$ cat src/rtl/bcd_display_scan.sv
// bcd_display_scan: holds a 4-digit BCD word and time-multiplexes it onto a
// shared 4-bit bus with active-low digit enables, one digit per DIV cycles.
// Loads go to a shadow register and are promoted to the displayed value only
// at the frame boundary, so a frame never mixes old and new digits.
// Optional feature macro: BCD_SCAN_LZB_EN (leading-zero blanking).
module bcd_display_scan #(
  parameter int DIV = 50000
) (
  input  logic        clk,
  input  logic        rst,
  input  logic        load,
  input  logic [15:0] digits_in,
  output logic [3:0]  bcd,
  output logic [3:0]  dig_en,
  output logic        pending
);

  localparam int CW = (DIV > 1) ? $clog2(DIV) : 1;
  localparam logic [CW-1:0] CNT_MAX = CW'(DIV - 1);

  logic [CW-1:0] cnt_reg;
  logic [1:0]    idx_reg;
  logic [15:0]   shadow_reg;
  logic [15:0]   active_reg;
  logic          pending_reg;
  logic [3:0]    bcd_reg;
  logic [3:0]    dig_en_reg;

  logic          tick;
  logic          boundary;
  logic [3:0]    nib [4];
  logic [3:0]    blank;

  assign tick     = (cnt_reg == CNT_MAX);
  assign boundary = tick && (idx_reg == 2'd3);

  // Per-digit nibble select and blank decision, both from the displayed value
  // so blanking lines up with bcd without extra latency.
  genvar gi;
  generate
    for (gi = 0; gi < 4; gi++) begin : g_digit
      assign nib[gi] = active_reg[4*gi +: 4];
`ifdef BCD_SCAN_LZB_EN
      if (gi == 0) begin : g_first
        assign blank[gi] = 1'b0;
      end else begin : g_upper
        assign blank[gi] = (active_reg[15:4*gi] == '0);
      end
`else
      assign blank[gi] = 1'b0;
`endif
    end
  endgenerate

  // Prescaler: one tick every DIV cycles.
  always_ff @(posedge clk or posedge rst) begin
    if (rst) begin
      cnt_reg <= '0;
    end else if (tick) begin
      cnt_reg <= '0;
    end else begin
      cnt_reg <= cnt_reg + CW'(1);
    end
  end

  // Digit index advances once per slot and wraps naturally at 3.
  always_ff @(posedge clk or posedge rst) begin
    if (rst) begin
      idx_reg <= 2'd0;
    end else if (tick) begin
      idx_reg <= idx_reg + 2'd1;
    end
  end

  // Double buffer: shadow takes every load, active is refreshed only at the
  // frame boundary; a load on the boundary cycle goes straight to active.
  always_ff @(posedge clk or posedge rst) begin
    if (rst) begin
      shadow_reg  <= '0;
      active_reg  <= '0;
      pending_reg <= 1'b0;
    end else begin
      if (load) begin
        shadow_reg <= digits_in;
      end
      if (boundary) begin
        if (load) begin
          active_reg <= digits_in;
        end else if (pending_reg) begin
          active_reg <= shadow_reg;
        end
        pending_reg <= 1'b0;
      end else if (load) begin
        pending_reg <= 1'b1;
      end
    end
  end

  // Registered scan outputs derived from the current index and active word.
  always_ff @(posedge clk or posedge rst) begin
    if (rst) begin
      bcd_reg    <= 4'h0;
      dig_en_reg <= 4'b1111;
    end else begin
      bcd_reg    <= nib[idx_reg];
      dig_en_reg <= blank[idx_reg] ? 4'b1111 : ~(4'b0001 << idx_reg);
    end
  end

  assign bcd     = bcd_reg;
  assign dig_en  = dig_en_reg;
  assign pending = pending_reg;

endmodule

$ cat config.mk
export PLATFORM = ihp-sg13g2
export DESIGN_NAME = bcd_display_scan
export DESIGN_NICKNAME = d
export VERILOG_FILES = /design/src/rtl/bcd_display_scan.sv
export SDC_FILE = /design/constraint.sdc
export NUM_CORES = 1
export LEC_CHECK = 0
export BUFFER_PORTS_ARGS = -buffer_cell sg13g2_buf_2
export CORE_MARGIN = 17
export CORE_UTILIZATION = 57
export DETAILED_ROUTE_END_ITERATION = 10
export GPL_TIMING_DRIVEN = 0
export PLACE_DENSITY_LB_ADDON = 0.12
export SLEW_MARGIN = 20
export SYNTH_ARGS = -nofsm -noshare
export SYNTH_HDL_FRONTEND = slang
export SYNTH_SLANG_ARGS = --single-unit
$ cat constraint.sdc
create_clock -name clk -period 1.8 [get_ports clk]
set_input_delay 0.18 -clock clk [delete_from_list [all_inputs] [get_ports clk]]
set_output_delay 0.18 -clock clk [all_outputs]
set_load 0.01 [all_outputs]
### Yosys cells after proc, flatten, opt, wreduce, memory -nomap -nowiden

Index checks and enable logic that the tools add are counted.

| word-level totals | value |
|---|---|
| logic and storage cells | 31 |
| input port bits | 19 |
| flip-flop bits (word level) | 59 |
| output and inout port bits | 9 |

| operators by class | value |
|---|---|
| mux-type cells | 11 |
| shift operators | 1 |
| bitwise operators | 2 |
| reduce and logical (&&, ||, !) cells | 4 |
| equal/unequal tests | 2 |
| $lt $le $gt $ge | 2 |
| add/sub/neg operators | 2 |

Operator list:

| operator | count |
|---|---|
| 16-bit 2-to-1 mux | 3 |
| 16-bit by 1-bit adder with 16-bit output, second input constant | 1 |
| 16-bit equality test, second input constant | 1 |
| 4-bit 2-to-1 mux | 3 |
| 4-bit binary-select mux with 2-bit select | 1 |
| 4-bit NOT | 1 |
| 2-bit nonzero test | 2 |
| 1-bit by 2-bit << shifter with 4-bit output, first input constant | 1 |
| 3-bit greater-or-equal comparator, second input constant | 1 |
| 2-bit by 3-bit less-than comparator with 1-bit output, second input constant | 1 |
| 1-bit 2-to-1 mux | 3 |
| 2-bit NOT with 3-bit output | 1 |
| 2-bit by 1-bit adder with 2-bit output, second input constant | 1 |
| 1-bit binary-select mux with 2-bit select | 1 |
| 2-bit equality test, second input constant | 1 |
| 2-bit AND reduction | 1 |
| 1-bit logical AND | 1 |

### Logic depth before layout (Yosys ltp)

Gate-level depths: netlist of run 1.

| depth | value |
|---|---|
| word-level depth | 4 |
| mapped depth | 7 |
| depth with buffers taken out | 4 |

### Worst setup path after synthesis of run 1

Ideal clock, no wire load.

| timing | value |
|---|---|
| path kind | register to register |
| from | reg cnt_reg[10] |
| to | reg active_reg[12] |
| required time | 1682 ps |
| stages on the path, launching flop included | 7 |
| buffers on the path | 2 |
| slack | 672 ps |
| period minus slack after synthesis | 1128 ps |
| setup time | 118 ps |
| arrival time | 1010 ps |
| cell sequence | dfrbpq_1 -> or4_1 -> nor4_2 -> nand4_1 -> buf_4 -> buf_16 -> mux2_1 |

| between the ends | value |
|---|---|
| cells in the longest elaborated chain, start to end | 3 |

RTL lines:

| what | line | RTL |
|---|---|---|
| start: declaration | 21 | `logic [CW-1:0] cnt_reg;` |
| start signal: assignment | 62 | `cnt_reg <= cnt_reg + CW'(1);` |
| 16-bit equality test | 34 | `assign tick = (cnt_reg == CNT_MAX);` |
| 1-bit logical AND | 35 | `assign boundary = tick && (idx_reg == 2'd3);` |
| 2-bit AND reduction (no line) | - |  |
| end signal: assignment | 88 | `active_reg <= digits_in;` |
| end signal: assignment | 90 | `active_reg <= shadow_reg;` |
| end: declaration | 24 | `logic [15:0] active_reg;` |

Every way passes these cells.
A chain may end at the register's enable or synchronous reset.

### Worst setup path after layout of run 1

| timing | value |
|---|---|
| from | reg cnt_reg[0] |
| to | reg active_reg[4] |

Same word-level chain as after synthesis.

==> results of run 1 <==
-- how the worst min path moves through the flow --
| stage | cells past startpoint | slack, ns | to | from |
|---|---|---|---|---|
| 2_1_floorplan | 1 | 0.26 | cnt_reg[3] | cnt_reg[3] |
| 6_report | 2 | 0.06 | shadow_reg[13] | digits_in[13] |
| 3_3_place_gp | 1 | 0.27 | cnt_reg[3] | cnt_reg[3] |
| 4_1_cts | 2 | 0.05 | shadow_reg[13] | digits_in[13] |
| 5_1_grt | 2 | 0.03 | shadow_reg[13] | digits_in[13] |
| 3_5_place_dp | 1 | 0.28 | cnt_reg[3] | cnt_reg[3] |
-- cells by family after synthesis --
group,count (synthesis),synth area share
simple gates,41,0.0914
compound gates,1,0.00287
buf+inv,16,0.0344
mux,36,0.166
xor+xnor,16,0.0525
flops,59,0.653
-- cells in the mapped netlist (all sizes together) --
library cell | count | area (um^2)
or2 | 1 | 9.07
nand2b | 1 | 9.07
xor2 | 4 | 58.1
inv | 8 | 43.5
nand2 | 5 | 36.3
dfrbpq | 59 | 2890
or4 | 1 | 14.5
xnor2 | 12 | 174
nor2b | 3 | 27.2
buf | 8 | 109
a21o | 1 | 12.7
nor3 | 2 | 25.4
mux2 | 32 | 581
nor4 | 5 | 76.2
nand4 | 6 | 65.3
and2 | 3 | 27.2
nor2 | 9 | 68.9
nand3 | 5 | 45.4
mux4 | 4 | 152
-- where the power goes --
| part | internal [uW] | switching, uW |
|---|---|---|
| logic | 34.8 | 36.0 |
| clock network | 676 | 359 |
| registers | 1790 | 6.15 |
| total | 2500 | 401 |
-- per-layer routing --
layer / up-vias / routed length, um
Metal2: 635 / 3460
Metal4: 2 / 98
Metal3: 22 / 2710
Metal1: 765 / -
Metal5: - / 2
-- final cells by class --
| type | count | area (um^2) | area share |
|---|---|---|---|
| repair buffers | 42 | 352 | 0.0677 |
| plain buffers | 8 | 109 | 0.0209 |
| clock buffers | 17 | 392 | 0.0754 |
| inverters | 8 | 43.5 | 0.00838 |
| multi-input cells | 94 | 1380 | 0.266 |
| clock inverters | 5 | 27.2 | 0.00524 |
| flip-flops and latches | 59 | 2890 | 0.556 |
-- metrics by stage --
step                      total power (uW)   util  area (um^2)  hold WS (ns)
final                                 2900  0.715         5200        0.0597
after global routing                  2990  0.715         5200        0.0272
after CTS                             2920  0.715         5200        0.0511
after detailed placement              1880  0.658         4780         0.281
after global placement                1870  0.642         4660         0.272
after floorplan                       1850      -         4430         0.261
==> metrics.txt, run 1 <==
status finished with violations; failing checks max-fanout violations; Worst path depth 9; Final Skew 0.00454 ns; share of layout cells above drive strength 1 0.223; Period minus WS final approximately 1.6 ns; Worst-path clk slew around 0.03 ns; RR Endpoint active_reg[4]; Max Freq roughly 0.63 GHz; Mapped Cells 169; # placed instances between 200 and 250; maxcap violations 0; global-route wire length before repair 10200 um; WS Path Type reg -> reg; CP startpoint kind register; CP max FO 8; GRT overflow 0; Rows 22; Crit path required time roughly 2 ns; Peak VDD IR 7.45 mV; syn nets approximately 190; setup repair after global routing missed its margin false; worst skew pair latency 0.33 ns; Final Hold Viols 0; RD Place Congestion 0.467; PD cells 558 nW/um^2; CP endpoint kind register; Routed WL 6270 um; worst-margin pin slew 0.272 ns; post-route setup slack 0.207 ns; max-fanout violation count 1; post-layout net count 249; Cell Chain, Critical Path nand4_1 > buf_2 > buf_1 > nor2_2 > nand4_1 > buf_4 > buf_16 > buf_1 > mux2_1; delay-heaviest family, CP buffers and inverters; CTS Hold Bufs 0; Fin Setup TNS 0 ns; grt Metal3 use 0.101; most common cell after layout, fill and taps aside dfrbpq_1; final setup violation count 0; mean post-synth cell area 26.2 um^2; Most Crowded Layer GR Metal2; largest net degree at the start of global routing 17; leakage 0.168 uW; critical path startpoint cnt_reg[0]; CTS sink cnt 59; global-route usage over all layers 0.0641; Worst Setup EP active_reg[4]; most frequent cells in the layout dfrbpq_1, mux2_1, buf_2; crit path DAT 1.80 ns; area growth from synthesis to layout 17.4%; Vias 1424; Starting Density 0.609; synth unique cells 25; I/O pins 28; Yosys reg bits 59; depth of the most critical reg-to-reg path 9; tap cells 0; Via density 6.11; setup slack, reg-to-reg roughly 0.21 ns; non-filler cells, final 233; CTS tree done; H-Tree Level Count 4; Post-route DRC 0; Final period util 0.885; worst slack, placed about 0.2 ns; Final Max Slew Viols 0; CTS root buf buf_4; fill count between 200 and 300; post-cts resize count 0; post-synthesis sequential area ratio 0.653; ANT nets after route 0; Metal2 GRT Util 0.163; Die H 122 um; Metal4 usage 0; Largest stage delay, worst path 0.22 ns; hpwl dp 4510 um; Max clock buf depth 2; initial antenna violation count 0; ANT cells 0; Synth Warn # 1; Buffers & Inverters on Critical Path 5; vias in the first global route 1611; CTS Buf Count 17; Core Area 7260 um^2; DIE AREA 14900 um^2; CP max stage cell dfrbpq_1; chip width about 120 um; Post-CTS Setup Bufs 0; port buffer count 26; drt first-iter violations 47; post-synth design cell area 4430 um^2; R2R Path Start cnt_reg[0]; relative slew slack 0.891; Hold Path Class in -> reg; DR pass1 iterations 4; wire length per cell around 27 um
(Power assumes the default switching activity.)
==> run 2, diff against run 1 <==
Clock period 1.8 ns to 1.5 ns, I/O delays scaled along.
==> run 2 against run 1 <==
  * The run still ends with max-fanout violations unresolved
  * Global-route usage is the same
  * Flip-flop and latch count unchanged
  * Maximum frequency grew 17%
  * Die area unchanged
  * Count of clock-buffer cells in the layout stayed put
  * Non-clock buffer count rose by 5
  * Critical endpoint unchanged
  * Largest power group unchanged
==> metrics.txt, run 2 (same netlist as run 1, synthesis figures left out) <==
Vias 1448; Worst path depth 9; chip width ~120 um; initial antenna violation count 0; grt Metal3 use 0.101; CP endpoint kind register; RD Place Congestion roughly 0.47; CTS tree done; WS Path Type reg -> reg; tap cells 0; DR pass1 iterations 4; Design Power ~3500 uW; Metal2 GRT Util 0.163; Buffers & Inverters on Critical Path 5; Post-route DRC 0; max-fanout violation count 1; Cell Chain, Critical Path nand4_1 > buf_2 > buf_2 > nor2_2 > nand4_1 > buf_4 > buf_16 > buf_4 > mux2_1; area growth from synthesis to layout 18.7%; final setup violation count 0; drt first-iter violations 52; CTS root buf buf_4; Starting Density 0.609; vias in the first global route 1614; R2R Path Start cnt_reg[2]; port buffer count 26; CP startpoint kind register; # placed instances 211; wire length per cell 26.9 um; Worst Hold Endpoint shadow_reg[0]; global-route usage over all layers 0.0641; worst-margin pin slew 0.277 ns; GRT overflow 0; depth of the most critical reg-to-reg path 9; RR Endpoint active_reg[4]; Most Crowded Layer GR Metal2; Finished Cell Area 5250 um^2; Peak VDD IR 8.95 mV; Rows 22; failing checks max-fanout violations; share of layout cells above drive strength 1 0.231; Final Max Slew Viols 0; fill count 292; Hold Path Class in -> reg; placed cell areas between 4000 and 5000 um^2; Period minus WS final 1.37 ns; largest net degree at the start of global routing 17; Largest stage delay, worst path ~0.2 ns; post-layout net count 254; Die H 122 um; hold_ws 0.0308 ns; global-route wire length before repair 10200 um; most frequent cells in the layout dfrbpq_1, mux2_1, buf_2; Crit path required time 1.71 ns; setup slack, reg-to-reg 0.13 ns; worst skew pair latency around 0.33 ns; hpwl dp 4510 um; Metal4 usage 0; crit path DAT 1.58 ns; CTS Buf Count 17; Max Freq 0.731 GHz; Max clock buf depth 2; delay-heaviest family, CP buffers and inverters; register area 2890 um^2; setup repair after global routing missed its margin false; H-Tree Level Count 4; WHS Path Cells 2; hold_sp digits_in[0]; Final Skew between 0.005 and 0.006 ns; CP max stage cell dfrbpq_1; relative slew slack 0.889; Layout Utilization 0.723; Core Area 7260 um^2; multi-input logic area 1380 um^2; Final Hold Viols 0; Via density 6.08; CP max FO 8; CTS sink cnt 59; leakage 0.166 uW; Routed WL 6400 um; Final period util 0.912; most common cell after layout, fill and taps aside dfrbpq_1; ANT nets after route 0; PD cells 663 nW/um^2; DIE AREA 14900 um^2; status finished with violations; Worst-path clk slew 0.03 ns; ANT cells 0; non-filler cells, final 238; I/O pins 28; maxcap violations 0
## run 2: routing by layer
metal | wire [um] | part of all wire
Metal5 | 0 | 0
Metal4 | 76 | 0.012
Metal3 | 2750 | 0.43
Metal2 | 3580 | 0.56
## run 2: area by class of cell
class                      count  share of cell area
buffer                         8              0.0207
clock inverter                 5             0.00518
sequential                    59               0.551
inverter                       8             0.00829
timing repair buffer          47              0.0774
clock buffer                  17              0.0746
multi-input combinational     94               0.263
## run 2: timing repair
| item | in CTS | in global routing |
|---|---|---|
| hold buffers | 0 | 1 |
| endpoints found under the setup margin | 8 | 8 |
| hold endpoints to repair | 0 | 1 |
| resized for setup | 2 | 2 |
| setup buffers | 0 | 4 |
| pin swaps | 1 | 1 |
## run 2: stage by stage
step | worst slack (ns) | setup TNS [ns]
after floorplan | 0.107 | 0
after global routing | 0.00336 | 0
after global placement | -0.205 | -11.70
final | 0.133 | 0
after detailed placement | -0.101 | -0.758
after CTS | 0.00779 | 0
## run 2: how the worst max path moves through the flow
stage | from | to | slack (ns)
global placement | rst | shadow_reg[13] | -0.20
floorplan | rst | active_reg[0] | 0.11
detailed placement | cnt_reg[0] | active_reg[13] | -0.10
finish | cnt_reg[2] | active_reg[4] | 0.13
global route | cnt_reg[2] | active_reg[4] | 0.003
CTS | cnt_reg[0] | active_reg[13] | 0.008
## run 2: report_power, final
group	switching [uW]	internal, uW	total [uW]
sequential	7.34	2150	2150
combinational	43.8	43.2	87.0
clock	432	811	1240
==> run 3, diff against run 2 <==
Clock period 1.5 ns to 1.4 ns, I/O delays scaled along.
==> run 3 against run 2 <==
  * The run still ends with max-fanout violations unresolved
  * Setup slack got worse by 0.036 ns
  * Routed wire length decreased by 1.0%
  * Flip-flop and latch count unchanged
  * Combinational power increased by 8.9%
  * First-iteration DRC count increased by 21%
  * Final area increased by 0.35%
  * Power increased by 7.2%
  * Sequential power increased by 7%
  * Critical path depth decreased by 1
  * Clock skew about the same
  * Highest routed layer unchanged
==> metrics.txt, run 3 (same netlist as run 1, synthesis figures left out) <==
Crit path required time 1.61 ns; DIE AREA ~15000 um^2; # placed instances 211; port buffer count 26; CTS Buf Count 17; leakage 0.165 uW; Routed WL 6340 um; global-route wire length before repair 10200 um; CP max stage cell buf_1; DR pass1 iterations 4; wire length per cell 26.6 um; PD cells slightly above 700 nW/um^2; largest net degree at the start of global routing 17; Die H roughly 120 um; share of layout cells above drive strength 1 0.239; WS Path Type reg -> reg; hold_ws 0.0193 ns; GRT overflow 0; vias in the first global route 1613; Finished Cell Area 5270 um^2; hpwl dp 4510 um; CTS root buf buf_4; failing checks max-fanout violations; area growth from synthesis to layout 19.1%; Max clock buf depth 2; most frequent cells in the layout dfrbpq_1, mux2_1, buf_2; CTS tree done; initial antenna violation count 0; max-fanout violation count 1; Via density 6.04; CP endpoint kind register; CTS sink cnt 59; Vias between 1000 and 1500; worst-margin pin slew 0.244 ns; Final Max Slew Viols 0; critical path startpoint idx_reg[0]; ANT cells 0; ANT nets after route 0; RD Place Congestion 0.467; multi-input logic area approximately 1400 um^2; Post-route DRC 0; Worst-path clk slew 0.03 ns; final setup violation count 0; H-Tree Level Count 4; I/O pins 28; Max Freq 0.767 GHz; setup repair after global routing missed its margin false; register area just under 3000 um^2; crit-path most repeated cell buf_4; Starting Density 0.609; Final period util 0.931; Final Skew between 0.005 and 0.006 ns; hold_sp digits_in[0]; relative slew slack 0.903; Cell Chain, Critical Path buf_2 > buf_1 > and2_1 > nand4_1 > buf_4 > buf_16 > buf_4 > mux2_1; Core Area 7260 um^2; status finished with violations; placed cell areas 4780 um^2; Largest stage delay, worst path between 0.2 and 0.25 ns; chip width 122 um; Final Hold Viols 0; drt first-iter violations 63; non-filler cells, final 238; crit path DAT 1.51 ns; worst skew pair latency around 0.33 ns; Hold Path Class in -> reg; tap cells 0; CP max FO 8; Rows 22; global-route usage over all layers 0.0645; R2R Path Start idx_reg[0]; fill count 290; maxcap violations 0; CP startpoint kind register; most common cell after layout, fill and taps aside dfrbpq_1; post-layout net count 254; Period minus WS final ~1.3 ns; Peak VDD IR 10.9 mV
## run 3: area by class of cell
| cell class | count | area share |
|---|---|---|
| Buffer | 8 | 0.0207 |
| Clock buffer | 17 | 0.0744 |
| Clock inverter | 5 | 0.00516 |
| Inverter | 8 | 0.00826 |
| Multi-Input combinational cell | 94 | 0.262 |
| Sequential cell | 59 | 0.549 |
| Timing Repair Buffer | 47 | 0.0806 |
## run 3: what timing repair did
action | CTS | global route
pin swaps | 1 | 2
hold buffers | 0 | 2
gates cloned | 0 | 0
setup endpoints to repair | 8 | 14
setup buffers | 1 | 2
hold endpoints to repair | 0 | 2
gates resized for setup | 4 | 3
## run 3: per-layer routing
metal,up-vias,global-route usage,wire length (um),part of all wire
Metal1,776,-,-,-
Metal2,645,0.164,3540,0.56
Metal3,16,0.101,2710,0.43
Metal4,0,0,81,0.013
Metal5,-,0,0,0
## run 3: final timing paths
path                                   to  slack, ns  cells after the start
min reg2reg                    cnt_reg[0]       0.27                      1
max in group asynchronous  active_reg[11]       0.70                      6
min                         shadow_reg[0]       0.02                      2
min in group asynchronous      cnt_reg[8]       0.31                      4
max                        active_reg[13]        0.1                      8
max reg2reg                active_reg[13]        0.1                      8
## run 3: critical path, delay by kind of cell (launching register included)
family | cells | cell delay (ns)
flip-flops | 1 | 0.17
multiplexers | 1 | 0.14
AND/OR/NAND/NOR | 2 | 0.27
buffers and inverters | 5 | 0.60
## run 3: where the power goes
part | switching (uW) | internal [uW]
Combinational | 46.9 | 47.8
Sequential | 7.75 | 2300
Clock | 462 | 869
Total | 517 | 3220
## run 3: through the flow
stage,TNS (ns),setup WS (ns),power [uW],utilization
6_report,0,0.0970,3730,0.726
2_1_floorplan,0,0.0173,2380,-
4_1_cts,0,0.00897,3760,0.718
3_3_place_gp,-17.01,-0.295,2410,0.642
5_1_grt,0,0.00505,3840,0.726
3_5_place_dp,-1.56,-0.201,2420,0.658
